The PDK used here is IHP SG13G2 with a modified .lib file: the timing, capacitance and power values were changed, while the .lef, .gds and wire RC files are unchanged. All results below are for the modified .lib, and differ from what the original PDK gives.

[src/rtl/alu_pipe_pkg.sv]
// Shared types and the half-word execute function for the elastic ALU pipeline.
package alu_pipe_pkg;

    localparam int HALF_W = 16;
    localparam int RES_W  = HALF_W + 1;

    typedef enum logic [1:0] {
        OP_ADD = 2'd0,
        OP_SUB = 2'd1,
        OP_AND = 2'd2,
        OP_XOR = 2'd3
    } op_e;

    // Operands are zero-extended by one bit so ADD keeps its carry and SUB wraps mod 2^RES_W.
    function automatic logic [RES_W-1:0] alu_exec(input logic [HALF_W-1:0] a,
                                                   input logic [HALF_W-1:0] b,
                                                   input op_e op);
        logic [RES_W-1:0] ax;
        logic [RES_W-1:0] bx;
        logic [RES_W-1:0] r;
        ax = {1'b0, a};
        bx = {1'b0, b};
        case (op)
            OP_ADD:  r = ax + bx;
            OP_SUB:  r = ax - bx;
            OP_AND:  r = ax & bx;
            default: r = ax ^ bx;
        endcase
        return r;
    endfunction

endpackage

[src/rtl/pipe_slice.sv]
// Elastic register slice: one payload register with a valid bit and a
// combinational ready pass-through, so an empty slice always accepts.
module pipe_slice #(
    parameter int W = 34
) (
    input  logic         clk,
    input  logic         reset,
    input  logic         flush,
    input  logic         up_valid,
    output logic         up_ready,
    input  logic [W-1:0] up_data,
    output logic         dn_valid,
    input  logic         dn_ready,
    output logic [W-1:0] dn_data
);

    // Load when empty or when the current content moves on this cycle.
    assign up_ready = !dn_valid || dn_ready;

    // Valid tracks the upstream handshake; flush drops the entry but leaves data alone.
    always_ff @(posedge clk or posedge reset) begin
        if (reset) begin
            dn_valid <= 1'b0;
            dn_data  <= '0;
        end else begin
            if (flush)
                dn_valid <= 1'b0;
            else if (up_ready)
                dn_valid <= up_valid;
            if (up_valid && up_ready)
                dn_data <= up_data;
        end
    end

endmodule

[src/rtl/alu_pipeline_elastic.sv]
// DEPTH elastic transport slices followed by a registered half-word execute
// stage, with flush and a registered occupancy count.
module alu_pipeline_elastic
    import alu_pipe_pkg::*;
#(
    parameter int DATA_W = 32,
    parameter int DEPTH  = 2
) (
    input  logic                          clk,
    input  logic                          reset,
    input  logic                          in_valid,
    output logic                          in_ready,
    input  logic [DATA_W-1:0]             in_instr,
    input  logic [1:0]                    in_op,
    input  logic                          flush,
    output logic                          out_valid,
    input  logic                          out_ready,
    output logic [DATA_W/2:0]             out_result,
    output logic [$clog2(DEPTH+2)-1:0]    occupancy
);

    localparam int DHALF_W = DATA_W / 2;
    localparam int DRES_W  = DHALF_W + 1;
    localparam int PW      = DATA_W + 2;
    localparam int OW      = $clog2(DEPTH + 2);

    // Index i is the input of slice i; index DEPTH feeds the execute stage.
    logic [DEPTH:0]         vld;
    logic [DEPTH:0]         rdy;
    logic [DEPTH:0][PW-1:0] dat;

    logic [DHALF_W-1:0]     ex_a;
    logic [DHALF_W-1:0]     ex_b;
    logic [1:0]             ex_op;
    logic [DRES_W-1:0]      exec_res;
    logic                   in_fire;
    logic                   out_fire;

    assign in_ready = !flush && !reset && rdy[0];
    assign in_fire  = in_valid && in_ready;
    assign out_fire = out_valid && out_ready;

    assign vld[0] = in_fire;
    assign dat[0] = {in_op, in_instr};
    assign rdy[DEPTH] = !out_valid || out_ready;

    genvar i;
    generate
        for (i = 0; i < DEPTH; i++) begin : g_slice
            pipe_slice #(.W(PW)) u_slice (
                .clk      (clk),
                .reset    (reset),
                .flush    (flush),
                .up_valid (vld[i]),
                .up_ready (rdy[i]),
                .up_data  (dat[i]),
                .dn_valid (vld[i+1]),
                .dn_ready (rdy[i+1]),
                .dn_data  (dat[i+1])
            );
        end
    endgenerate

    assign ex_a  = dat[DEPTH][DATA_W-1:DHALF_W];
    assign ex_b  = dat[DEPTH][DHALF_W-1:0];
    assign ex_op = dat[DEPTH][DATA_W+1:DATA_W];

    // The shared package function is sized for its own HALF_W; other widths use a local copy.
    generate
        if (DHALF_W == HALF_W) begin : g_pkg_exec
            assign exec_res = alu_exec(ex_a, ex_b, op_e'(ex_op));
        end else begin : g_local_exec
            // Same zero-extended arithmetic as alu_exec, at this instance's width.
            always_comb begin
                exec_res = '0;
                case (ex_op)
                    2'd0:    exec_res = {1'b0, ex_a} + {1'b0, ex_b};
                    2'd1:    exec_res = {1'b0, ex_a} - {1'b0, ex_b};
                    2'd2:    exec_res = {1'b0, ex_a & ex_b};
                    default: exec_res = {1'b0, ex_a ^ ex_b};
                endcase
            end
        end
    endgenerate

    // Execute on the edge that moves the last slice into the output register; flush freezes the result.
    always_ff @(posedge clk or posedge reset) begin
        if (reset) begin
            out_valid  <= 1'b0;
            out_result <= '0;
        end else begin
            if (flush)
                out_valid <= 1'b0;
            else if (rdy[DEPTH])
                out_valid <= vld[DEPTH];
            if (vld[DEPTH] && rdy[DEPTH] && !flush)
                out_result <= exec_res;
        end
    end

    // Items only enter and leave at the ends, so the count moves by in_fire - out_fire.
    always_ff @(posedge clk or posedge reset) begin
        if (reset)
            occupancy <= '0;
        else if (flush)
            occupancy <= '0;
        else
            occupancy <= occupancy + OW'(in_fire) - OW'(out_fire);
    end

endmodule

[config.mk]
export PLATFORM = ihp-sg13g2
export DESIGN_NAME = alu_pipeline_elastic
export DESIGN_NICKNAME = d
export VERILOG_FILES = /design/src/rtl/alu_pipe_pkg.sv /design/src/rtl/pipe_slice.sv /design/src/rtl/alu_pipeline_elastic.sv
export SDC_FILE = /design/constraint.sdc
export NUM_CORES = 1
export LEC_CHECK = 0
export ABC_AREA = 1
export BUFFER_PORTS_ARGS = -buffer_cell sg13g2_buf_2
export CELL_PAD_IN_SITES_DETAIL_PLACEMENT = 0
export CELL_PAD_IN_SITES_GLOBAL_PLACEMENT = 2
export CORE_ASPECT_RATIO = 1.5
export CORE_MARGIN = 24
export CORE_UTILIZATION = 42
export CTS_CLUSTER_SIZE = 8
export DETAILED_ROUTE_END_ITERATION = 8
export LIB_FILES = /design/modified/sg13g2_stdcell_typ_1p20V_25C.lib
export PLACE_DENSITY = 0.88
export SYNTH_ARGS = -nofsm -noshare
export SYNTH_HDL_FRONTEND = slang
export SYNTH_SLANG_ARGS = --single-unit
[constraint.sdc]
create_clock -name clk -period 6.5 [get_ports clk]
set_input_delay 0.325 -clock clk [delete_from_list [all_inputs] [get_ports clk]]
set_output_delay 0.325 -clock clk [all_outputs]
set_load 0.05 [all_outputs]
[ihp-sg13g2_excerpts/config.mk]
# From ihp-sg13g2/config.mk (excerpt)
# The design's config.mk overrides what is set with ?=.
export DONT_USE_CELLS += \
sg13g2_lgcp_1 \
sg13g2_sighold \
sg13g2_slgcp_1 \
sg13g2_dfrbp_2
export MIN_ROUTING_LAYER    ?= Metal2
export MAX_ROUTING_LAYER    ?= Metal5
[ihp-sg13g2_excerpts/tech.lef]
# From ihp-sg13g2/lef/sg13g2_tech.lef (excerpt)
LAYER Metal2
  TYPE ROUTING ;
  DIRECTION VERTICAL ;
  PITCH 0.48 ;
  WIDTH 0.20 ;
END Metal2
LAYER Metal3
  TYPE ROUTING ;
  DIRECTION HORIZONTAL ;
  PITCH 0.42 ;
  WIDTH 0.20 ;
END Metal3
LAYER Metal4
  TYPE ROUTING ;
  DIRECTION VERTICAL ;
  PITCH 0.48 ;
  WIDTH 0.20 ;
END Metal4
LAYER Metal5
  TYPE ROUTING ;
  DIRECTION HORIZONTAL ;
  PITCH 0.42 ;
  WIDTH 0.20 ;
END Metal5
# From ihp-sg13g2/lef/sg13g2_stdcell.lef (excerpt)
SITE CoreSite
  CLASS CORE ;
  SIZE 0.48 BY 3.78 ;
END CoreSite
[ihp-sg13g2_excerpts/setRC.tcl]
# From ihp-sg13g2/setRC.tcl (excerpt)
# kohm/um and pF/um, for estimates until the routed wires are extracted.
set_layer_rc -layer Metal2 -resistance 2.53519E-03 -capacitance 1.69121E-04
set_layer_rc -layer Metal3 -resistance 1.54329E-03 -capacitance 1.82832E-04
set_layer_rc -layer Metal4 -resistance 6.31424E-04 -capacitance 1.66454E-04
set_layer_rc -layer Metal5 -resistance 6.84051E-04 -capacitance 8.57431E-05
set_wire_rc -signal -resistance 2.07259E-03 -capacitance 1.73072E-04
set_wire_rc -clock -resistance 2.48603E-03 -capacitance 1.44812E-04
[ihp-sg13g2_excerpts/modified/cells.lib]
/* Modified .lib (not the original IHP SG13G2 values) */
/* An excerpt, not the whole library; the values are the modified ones that the flow read. Cells:
   for some kinds of gate, the type with the most instances after synthesis. It also covers part of
   the worst setup path after synthesis. Delay tables are given for some arcs of that path, cut to
   the rows and columns near its slews and loads. Where several tables fit an arc's edges, the
   slowest sets its delay; tables that set no delay on this path are left out. Further tables are
   examples, with their first few index points only. Other cells, attributes and tables are omitted.
   */
/* /design/modified/sg13g2_stdcell_typ_1p20V_25C.lib (modified) */
library (sg13g2_stdcell_typ_1p20V_25C) {
  delay_model : table_lookup;
  capacitive_load_unit (1,pf);
  leakage_power_unit : "1pW";
  time_unit : "1ns";
  voltage_unit : "1V";
  nom_voltage : 1.2;
  power_lut_template (POWER_7x7ds1) {
    variable_1 : input_transition_time;
    variable_2 : total_output_net_capacitance;
  }
  lu_table_template (TIMING_DELAY_7x7ds1) {
    variable_1 : input_net_transition;
    variable_2 : total_output_net_capacitance;
  }
  power_lut_template (passive_POWER_7x1ds1) {
    variable_1 : input_transition_time;
  }
  cell (sg13g2_a21oi_1) {
    area : 9.072;
    cell_leakage_power : 130.504;
    pin (Y) {
      direction : "output";
      function : "!((A1*A2)+B1)";
      timing () {
        related_pin : "B1";
        timing_sense : negative_unate;
        timing_type : combinational;
        when : "(A1 * !A2)";
        cell_rise (TIMING_DELAY_7x7ds1) {
          index_1 ("0.0186, 0.0966");
          index_2 ("0.001, 0.0234");
          values ( \
            "0.0747855, 0.300621", \
            "0.120791, 0.360171" \
          );
        }
      }
    }
    pin (A1) {
      direction : "input";
      capacitance : 0.00304406;
    }
    pin (A2) {
      direction : "input";
      capacitance : 0.00307998;
    }
    pin (B1) {
      direction : "input";
      capacitance : 0.00290707;
    }
  }
  cell (sg13g2_and2_1) {
    area : 9.072;
    cell_leakage_power : 75.6855;
    pin (X) {
      direction : "output";
      function : "(A*B)";
      timing () {
        related_pin : "A";
        timing_sense : positive_unate;
        timing_type : combinational;
        cell_rise (TIMING_DELAY_7x7ds1) {
          index_1 ("0.0186, 0.0966, 0.174");
          index_2 ("0.001, 0.0234");
          values ( \
            "0.0769051, 0.156695", \
            "0.114245, 0.195164", \
            "0.138749, 0.220626" \
          );
        }
      }
    }
    pin (A) {
      direction : "input";
      capacitance : 0.00325448;
    }
    pin (B) {
      direction : "input";
      capacitance : 0.00324623;
    }
  }
  cell (sg13g2_buf_1) {
    area : 7.2576;
    cell_leakage_power : 75.0156;
    pin (X) {
      direction : "output";
      function : "A";
      timing () {
        related_pin : "A";
        timing_sense : positive_unate;
        timing_type : combinational;
        cell_fall (TIMING_DELAY_7x7ds1) {
          index_1 ("0.174, 0.3294");
          index_2 ("0.0234, 0.039");
          values ( \
            "0.210869, 0.256093", \
            "0.25102, 0.296122" \
          );
        }
      }
    }
    pin (A) {
      direction : "input";
      capacitance : 0.00217285;
    }
  }
  cell (sg13g2_dfrbpq_1) {
    area : 48.9888;
    cell_leakage_power : 398.202;
    pin (Q) {
      direction : "output";
      function : "IQ";
      timing () {
        related_pin : "CLK";
        timing_sense : non_unate;
        timing_type : rising_edge;
        cell_fall (TIMING_DELAY_7x7ds1) {
          index_1 ("0.0186, 0.0966");
          index_2 ("0.039, 0.0648");
          values ( \
            "0.355847, 0.439254", \
            "0.41114, 0.494503" \
          );
        }
      }
    }
    pin (CLK) {
      direction : "input";
      capacitance : 0.00252041;
      internal_power () {
        rise_power (passive_POWER_7x1ds1) {
          index_1 ("0.0186, 0.0966, 0.174");
          values ( \
            "0.00972118, 0.00938124, 0.00940447" \
          );
        }
      }
    }
    pin (D) {
      direction : "input";
      capacitance : 0.00129185;
    }
    pin (RESET_B) {
      direction : "input";
      capacitance : 0.00462886;
    }
    ff (IQ,IQN) {
      clear : "RESET_B'";
      clocked_on : "CLK";
      next_state : "D";
    }
  }
  cell (sg13g2_inv_1) {
    area : 5.4432;
    cell_leakage_power : 32.7617;
    pin (Y) {
      direction : "output";
      function : "!(A)";
      timing () {
        related_pin : "A";
        timing_sense : negative_unate;
        timing_type : combinational;
        cell_rise (TIMING_DELAY_7x7ds1) {
          index_1 ("0.0186, 0.0966, 0.174, 0.3294");
          index_2 ("0.001, 0.0234");
          values ( \
            "0.0292019, 0.120554", \
            "0.0565634, 0.180878", \
            "0.0702322, 0.228663", \
            "0.087259, 0.302584" \
          );
        }
      }
    }
    pin (A) {
      direction : "input";
      capacitance : 0.00324022;
    }
  }
  cell (sg13g2_mux2_1) {
    area : 18.144;
    cell_leakage_power : 204.461;
    pin (X) {
      direction : "output";
      function : "(!S*A0)+(S*A1)";
      timing () {
        related_pin : "A0";
        timing_sense : positive_unate;
        timing_type : combinational;
        cell_rise (TIMING_DELAY_7x7ds1) {
          index_1 ("0.0186, 0.0966");
          index_2 ("0.001, 0.0234");
          values ( \
            "0.0847611, 0.160528", \
            "0.122863, 0.198986" \
          );
        }
      }
      internal_power () {
        related_pin : "S";
        rise_power (POWER_7x7ds1) {
          index_1 ("0.0186, 0.0966");
          index_2 ("0.001, 0.0234");
          values ( \
            "0.00481069, 0.00501241", \
            "0.00476228, 0.00495377" \
          );
        }
      }
    }
    pin (A0) {
      direction : "input";
      capacitance : 0.0035313;
    }
    pin (A1) {
      direction : "input";
      capacitance : 0.00366345;
    }
    pin (S) {
      direction : "input";
      capacitance : 0.00641389;
    }
  }
  cell (sg13g2_nand2_1) {
    area : 7.2576;
    cell_leakage_power : 72.3086;
    pin (Y) {
      direction : "output";
      function : "!(A*B)";
      timing () {
        related_pin : "A";
        timing_sense : negative_unate;
        timing_type : combinational;
        cell_fall (TIMING_DELAY_7x7ds1) {
          index_1 ("0.0186, 0.0966, 0.174, 0.3294, 0.6408, 1.263, 2.5074");
          index_2 ("0.001, 0.0234");
          values ( \
            "0.0500478, 0.206076", \
            "0.0878658, 0.274894", \
            "0.109183, 0.333989", \
            "0.138334, 0.426877", \
            "0.179675, 0.563943", \
            "0.237254, 0.760866", \
            "0.318021, 1.02484" \
          );
        }
      }
    }
    pin (A) {
      direction : "input";
      capacitance : 0.00354969;
    }
    pin (B) {
      direction : "input";
      capacitance : 0.00366309;
    }
  }
  cell (sg13g2_nor2_1) {
    area : 7.2576;
    cell_leakage_power : 46.4372;
    pin (Y) {
      direction : "output";
      function : "!(A+B)";
    }
    pin (A) {
      direction : "input";
      capacitance : 0.00261498;
    }
    pin (B) {
      direction : "input";
      capacitance : 0.00251039;
    }
  }
  cell (sg13g2_nor3_1) {
    area : 9.072;
    pin (Y) {
      direction : "output";
      function : "!(A+B+C)";
      timing () {
        related_pin : "C";
        timing_sense : negative_unate;
        timing_type : combinational;
        cell_rise (TIMING_DELAY_7x7ds1) {
          index_1 ("0.0186, 0.0966");
          index_2 ("0.039, 0.0648, 0.108");
          values ( \
            "0.553449, 0.871489, 1.40351", \
            "0.595683, 0.914595, 1.44866" \
          );
        }
      }
    }
    pin (A) {
      direction : "input";
      capacitance : 0.00258944;
    }
    pin (B) {
      direction : "input";
      capacitance : 0.00259914;
    }
    pin (C) {
      direction : "input";
      capacitance : 0.00249293;
    }
  }
  cell (sg13g2_o21ai_1) {
    area : 9.072;
    cell_leakage_power : 138.038;
    pin (Y) {
      direction : "output";
      function : "!((A1+A2)*B1)";
      timing () {
        related_pin : "A2";
        timing_sense : negative_unate;
        timing_type : combinational;
        cell_fall (TIMING_DELAY_7x7ds1) {
          index_1 ("0.0186, 0.0966");
          index_2 ("0.001, 0.0234");
          values ( \
            "0.0436479, 0.148377", \
            "0.0694478, 0.187303" \
          );
        }
      }
      internal_power () {
        related_pin : "B1";
        rise_power (POWER_7x7ds1) {
          index_1 ("0.0186, 0.0966");
          index_2 ("0.001, 0.0234");
          values ( \
            "0.000897593, 0.00116979", \
            "0.000816306, 0.00104469" \
          );
        }
      }
    }
    pin (A1) {
      direction : "input";
      capacitance : 0.00330412;
    }
    pin (A2) {
      direction : "input";
      capacitance : 0.00327379;
    }
    pin (B1) {
      direction : "input";
      capacitance : 0.00314544;
    }
  }
  cell (sg13g2_xnor2_1) {
    area : 14.5152;
    cell_leakage_power : 216.191;
    pin (Y) {
      direction : "output";
      function : "!(A^B)";
      timing () {
        related_pin : "B";
        timing_sense : positive_unate;
        timing_type : combinational;
        when : "A";
        cell_fall (TIMING_DELAY_7x7ds1) {
          index_1 ("0.0966, 0.174");
          index_2 ("0.001, 0.0234, 0.039");
          values ( \
            "0.134106, 0.254931, 0.337287", \
            "0.160925, 0.283243, 0.365571" \
          );
        }
      }
    }
    pin (A) {
      direction : "input";
      capacitance : 0.00618397;
    }
    pin (B) {
      direction : "input";
      capacitance : 0.00559714;
    }
  }
}
Results with the modified .lib:
Word-level counts from Yosys, hierarchy flattened:

Cells that the tools add are included.

* flip-flop bits (word level): 90
* input bits: 39
* output and inout bits: 21
* logic and storage cells: 43

* add/subtract/negate cells: 4
* eq/ne operators: 2
* multiplexer cells: 8
* bitwise gates (word level): 2
* reduce and logical (&&, ||, !) cells: 20

Operators with widths (number)
* 17-bit one-hot mux with 3 select lines: 1
* 16-bit by 16-bit adder with 17-bit output: 1
* 16-bit by 16-bit subtractor with 17-bit output: 1
* 16-bit AND: 1
* 16-bit XOR: 1
* 1-bit logical AND: 8
* 1-bit two-way mux: 6
* 2-bit nonzero test: 3
* 1-bit logical NOT: 5
* 1-bit logical OR: 3
* 2-bit by 1-bit adder with 2-bit output: 1
* 2-bit by 1-bit == test with 1-bit output, second input constant: 1
* 2-bit == test, second input constant: 1
* 2-bit logical NOT: 1
* 2-bit two-way mux: 1
* 2-bit by 1-bit subtractor with 2-bit output: 1

Depth between registers and ports, before layout:

* word-level depth: 9
* depth in mapped cells: 22
* mapped depth without buffers: 22

Modules after synthesis:

A second synthesis with hierarchy kept.

* cells, all modules: 710
* area, all modules: 10561.4 um^2

Modules (own cells, without submodules)
* pipe_slice: times used 2, cells an instance 187, area each 3351.2 um^2, sequential area each 1714.6 um^2
* alu_pipeline_elastic: times used 1, cells an instance 336, area each 3859.0 um^2, sequential area each 979.8 um^2

Worst setup path before layout:

No wires, ideal clock.

* path type: register to register
* start: reg out_valid
* end: reg occupancy[1]
* setup time: 0.198 ns
* arrival: 2.684 ns
* data required time: 6.302 ns
* path slack: 3.618 ns
* stages on the path, launching flop included: 16
* buffers on the path: 1
* clock period less this slack: 2.882 ns
* path through: dfrbpq_1 inv_1 nor2_1 inv_1 nor2_1 inv_1 nor2_1 nor3_1 nand2_1 buf_1 xnor2_1 inv_1 nand2_1 inv_1 o21ai_1 a21oi_1

* longest elaborated chain between the ends: 9
* elaborated cells on any way between the ends: 10
* those cells by class: add/sub: 2; mux: 1; reduce/logical: 7

RTL lines
* from (decl): line alu_pipeline_elastic.sv:16 `output logic out_valid,`
* from (signal assigned): line alu_pipeline_elastic.sv:95 `out_valid <= vld[DEPTH];`
* 1-bit logical NOT: line alu_pipeline_elastic.sv:45 `assign rdy[DEPTH] = !out_valid || out_ready;`
* 1-bit logical OR: line alu_pipeline_elastic.sv:45
* 1-bit logical OR (2 in series): line pipe_slice.sv:18 `assign up_ready = !dn_valid || dn_ready;`
* 1-bit logical AND: line alu_pipeline_elastic.sv:39 `assign in_ready = !flush && !reset && rdy[0];`
* via in_ready: line alu_pipeline_elastic.sv:12 `output logic in_ready,`
* 1-bit logical AND: line alu_pipeline_elastic.sv:40 `assign in_fire = in_valid && in_ready;`
* 2-bit by 1-bit adder with 2-bit output: line alu_pipeline_elastic.sv:108 `occupancy <= occupancy + OW'(in_fire) - OW'(out_fire);`
* 2-bit by 1-bit subtractor with 2-bit output: line alu_pipeline_elastic.sv:108
* 2-bit two-way mux: line alu_pipeline_elastic.sv:105 `else if (flush)`
* to (signal assigned): line alu_pipeline_elastic.sv:108
* to (decl): line alu_pipeline_elastic.sv:19 `output logic [$clog2(DEPTH+2)-1:0] occupancy`

The timed path passes the listed nets, and every way through them passes these cells.
A chain may end at the register's enable or synchronous reset.

The excerpt's cells in the synthesized netlist:

Instances and area
* dfrbpq_1: number 90, area of all instances 4409.0 um^2
* o21ai_1: number 68, area of all instances 616.9 um^2
* nand2_1: number 56, area of all instances 406.4 um^2
* mux2_1: number 52, area of all instances 943.5 um^2
* nor2_1: number 51, area of all instances 370.1 um^2
* inv_1: number 42, area of all instances 228.6 um^2
* a21oi_1: number 31, area of all instances 281.2 um^2
* xnor2_1: number 20, area of all instances 290.3 um^2
* buf_1: number 17, area of all instances 123.4 um^2
* and2_1: number 7, area of all instances 63.5 um^2
* nor3_1: number 6, area of all instances 54.4 um^2
* other types (13): number 70, area of all instances 834.4 um^2
* all cells: number 510, area of all instances 8621.8 um^2

Slew, load and delay along the worst setup path after synthesis:

No wires, ideal clock.

* path type: register to register
* launch clock arrival: 0.0000 ns

Arc by arc
* dfrbpq_1: timing arc CLK to Q, edge in and out rise to fall, input slew 0.0000 ns, output load 0.0564 pF, arc delay 0.3990 ns
* inv_1: timing arc A to Y, edge in and out fall to rise, input slew 0.2585 ns, output load 0.0026 pF, arc delay 0.0928 ns
* nor2_1: timing arc B to Y, edge in and out rise to fall, input slew 0.0813 ns, output load 0.0058 pF, arc delay 0.0768 ns
* inv_1: timing arc A to Y, edge in and out fall to rise, input slew 0.0525 ns, output load 0.0060 pF, arc delay 0.0648 ns
* nor2_1: timing arc B to Y, edge in and out rise to fall, input slew 0.0554 ns, output load 0.0056 pF, arc delay 0.0636 ns
* inv_1: timing arc A to Y, edge in and out fall to rise, input slew 0.0449 ns, output load 0.0056 pF, arc delay 0.0594 ns
* nor2_1: timing arc B to Y, edge in and out rise to fall, input slew 0.0509 ns, output load 0.0052 pF, arc delay 0.0598 ns
* nor3_1: timing arc C to Y, edge in and out fall to rise, input slew 0.0497 ns, output load 0.0536 pF, arc delay 0.7505 ns
* nand2_1: timing arc A to Y, edge in and out rise to fall, input slew 0.9692 ns, output load 0.0021 pF, arc delay 0.2335 ns
* buf_1: timing arc A to X, edge in and out fall to fall, input slew 0.2208 ns, output load 0.0378 pF, arc delay 0.2646 ns
* xnor2_1: timing arc B to Y, edge in and out fall to fall, input slew 0.1604 ns, output load 0.0032 pF, arc delay 0.1681 ns
* inv_1: timing arc A to Y, edge in and out fall to rise, input slew 0.0673 ns, output load 0.0071 pF, arc delay 0.0766 ns
* nand2_1: timing arc A to Y, edge in and out rise to fall, input slew 0.0649 ns, output load 0.0032 pF, arc delay 0.0895 ns
* inv_1: timing arc A to Y, edge in and out fall to rise, input slew 0.1174 ns, output load 0.0091 pF, arc delay 0.1083 ns
* o21ai_1: timing arc A2 to Y, edge in and out rise to fall, input slew 0.0883 ns, output load 0.0028 pF, arc delay 0.0762 ns
* a21oi_1: timing arc B1 to Y, edge in and out fall to rise, input slew 0.0579 ns, output load 0.0013 pF, arc delay 0.1009 ns

* arrival: 2.6843 ns
* data required time: 6.3023 ns
* path slack: 3.6180 ns

Results with the modified .lib:
==> metrics.md <==
| Metric | Value |
|---|---|
| Top cell type's share of synthesized area | `51.1%` |
| Worst Hold Class | `in -> reg` |
| Final ANT Viol Nets | `0` |
| Worst Path Arrival | `3.56 ns` |
| Grt total ovfl | `0` |
| Register Area | `4410 um^2` |
| Multi-input logic area | `3840 um^2` |
| CTS tree | `done` |
| Sw Ratio | `32.4%` |
| Routed wire length | `15500 um` |
| YS warnings | `1` |
| Via count | `3537` |
| Crit path kind | `reg -> reg` |
| Crit end category | `flop` |
| Synth area leader | `dfrbpq_1` |
| Register bit count reported by yosys | `90` |
| DP Wirelength | `12200 um` |
| Area delta synth->final | `16.9%` |
| I/O pin count | `60` |
| Reg power frac | `50.5%` |
| Core footprint | `19800 um^2` |
| Die span in y | `223 um` |
| Htree depth | `4` |
| Max-fanout violation count | `1` |
| Post-layout nets | `644` |
| Die width | `165 um` |
| Filler cell count | `1144` |
| Initial Util | `43.5%` |
| Leak | `455 nW` |
| Worst EP required | `6.71 ns` |
| Die area | `36900 um^2` |
| Clock power frac | `21.6%` |
| Status | `complete, but fails checks` |
| # Taps | `0` |
| N_diodes | `0` |
| Synthesized area | `8620 um^2` |
| Logic pwr share | `28.0%` |
| Number of global-route vias before repair | `3743` |
| Vias/cell | `5.81` |
| Rows | `45` |
| Most common cell after layout, fill and taps aside | `dfrbpq_1` |
| Total CTS buffers | `17` |
| Power Density | `177 nW/um^2` |
| CTS clock-pin slew for the worst setup and hold paths | `0.04 ns` |
| Most frequent cells in the layout | `dfrbpq_1, o21ai_1, buf_2` |
| CP max FO | `7` |
| Finish-stage setup viols | `0` |
| WL per Instance | `25.4 um` |
| Setup Buffers After CTS | `0` |
| Syn avg cell area | `16.9 um^2` |
| Placer Congestion | `0.493` |
| Synthesized net count | `549` |
| Failing checks | `max-fanout violations` |
| Setup TNS | `0 ns` |
| VDD IR max | `3.52 mV` |
| Cells after Synth | `510` |
| Largest cells by area after synthesis | `dfrbpq_1, mux2_1, o21ai_1` |
| Drt first-iter violations | `100` |
| Final core utilization | `50.8%` |
| Register area share after synthesis | `51.1%` |
| Fmax | `0.299 GHz` |
| Rel. slew slack | `77.3%` |
| Fin. max-slew vios | `0` |
| Clock Path Buffers | `2` |
| Internal power | `1.20 mW` |
| Max-Cap Viols | `0` |
| Reg2Reg Setup Slack | `3.15 ns` |
| Min Tclk post-route | `3.35 ns` |
| DRC viols | `0` |
| Synth unique cells | `24` |
| Clock latency on the worst-skew pair | `0.40 ns` |
| Largest net degree at the start of global routing | `17` |
| CTS sink count | `90` |
| Startpoint types | `flop` |
| Post_cts resized | `0` |
| Tightest Pin Transition | `0.570 ns` |
| Final period util | `51.5%` |
| Clock Tree Root | `buf_8` |
| RSZ-0062 raised after global routing | `false` |
| IO Port Bufs | `59` |
| Share of cells above drive strength 1 | `18.7%` |
| TritonRoute pass-1 iters | `4` |
| Worst Skew | `0.0174 ns` |
| GRT Util Overall | `5.89%` |
| Hold buffer count at cts | `0` |
| Psw | `577 uW` |
| Initial antenna violation count | `0` |
| Final hold violations | `0` |
| Global-route wire length before repair | `24500 um` |
-- power by group through the flow --
| stage | combinational [mW] | sequential (mW) | clock [mW] |
|---|---|---|---|
| after CTS | 0.503 | 0.902 | 0.392 |
| after global routing | 0.554 | 0.915 | 0.414 |
| final | 0.499 | 0.899 | 0.384 |
| after floorplan | 0.313 | 0.968 | 0 |
| after detailed placement | 0.499 | 0.909 | 0 |
| after global placement | 0.492 | 0.908 | 0 |
-- final timing paths --
kind | cells past startpoint | to | from
worst max-delay path | 21 | out_result[16]$_DFFE_PP0P_ | g_slice[1].u_slice.dn_data[32]$_DFFE_PP0P_
worst min-delay path | 2 | g_slice[1].u_slice.dn_valid$_DFFE_PP0P_ | flush
worst max register to register | 21 | out_result[16]$_DFFE_PP0P_ | g_slice[1].u_slice.dn_data[32]$_DFFE_PP0P_
worst min register to register | 1 | g_slice[1].u_slice.dn_data[26]$_DFFE_PP0P_ | g_slice[0].u_slice.dn_data[26]$_DFFE_PP0P_
max in group asynchronous | 5 | g_slice[1].u_slice.dn_data[31]$_DFFE_PP0P_ | reset
min in group asynchronous | 2 | g_slice[0].u_slice.dn_valid$_DFFE_PP0P_ | reset
-- layer usage --
layer   track usage, %  routed length [um]
Metal5               0                   0
Metal4               0                 241
Metal3            9.25                6680
Metal2            14.8                8580
-- synth_stat cells --
library cell  count
dfrbpq_1         90
o21ai_1          68
nand2_1          56
mux2_1           52
nor2_1           51
inv_1            42
a21oi_1          31
xnor2_1          20
buf_1            17
nor2b_1          15
nor3_2           11
nand2b_1          8
and2_1            7
nor2b_2           7
xor2_1            7
a22oi_1           6
nor3_1            6
nand2_2           5
nor2_2            5
nand2b_2          2
a21o_1            1
a21oi_2           1
buf_4             1
inv_4             1
-- logic make-up (layout without fill, tap and decap cells) --
family                 Yosys count  count (layout)  synth area share, %
XOR/XNOR                        27              27                 4.55
AND/OR/NAND/NOR                173             173                 17.5
multiplexers                    52              52                 10.9
buffers and inverters           61             160                 4.38
AO/OA/AOI/OAI                  107             107                 11.5
flip-flops                      90              90                 51.1
-- registers in the layout, summed over array words and instances (netlist names) --
name                      flops
g_slice.u_slice.dn_data      68
g_slice.u_slice.dn_valid      2
occupancy                     2
out_result                   17
out_valid                     1
-- area by class of cell --
class,count,share of cell area (%)
multi-input combinational,359,38.1
sequential,90,43.8
timing repair buffer,94,7.83
inverter,43,2.38
clock buffer,23,7.98
-- stage by stage --
step | power [mW] | std cells | hold slack (ns) | worst slack, ns | instance area [um^2]
floorplan | 1.28 | 510 | 0.402 | 3.62 | 8620
global placement | 1.40 | 586 | 0.424 | 3.23 | 9270
detailed placement | 1.41 | 586 | 0.429 | 3.18 | 9270
CTS | 1.80 | 609 | 0.119 | 3.16 | 10100
global route | 1.88 | 609 | 0.0985 | 2.88 | 10100
finish | 1.78 | 609 | 0.143 | 3.15 | 10100
-- critical path: stages (launching register included) --
cell and delay, ns:
dfrbpq_1 0.31, inv_4 0.07, nor2_2 0.18, inv_1 0.26, nand2_1 0.16, xor2_1 0.22
and2_1 0.17, nor3_2 0.07, nor3_1 0.17, nor2b_2 0.11, nor2b_1 0.12, nor2b_2 0.08
nor3_1 0.15, nor2b_1 0.13, nor3_2 0.16, nor2b_2 0.09, nor3_2 0.14, nor2b_2 0.10
nor3_2 0.15, o21ai_1 0.12, and2_1 0.11, o21ai_1 0.09
No activity file was read; power rests on OpenSTA's default activity.
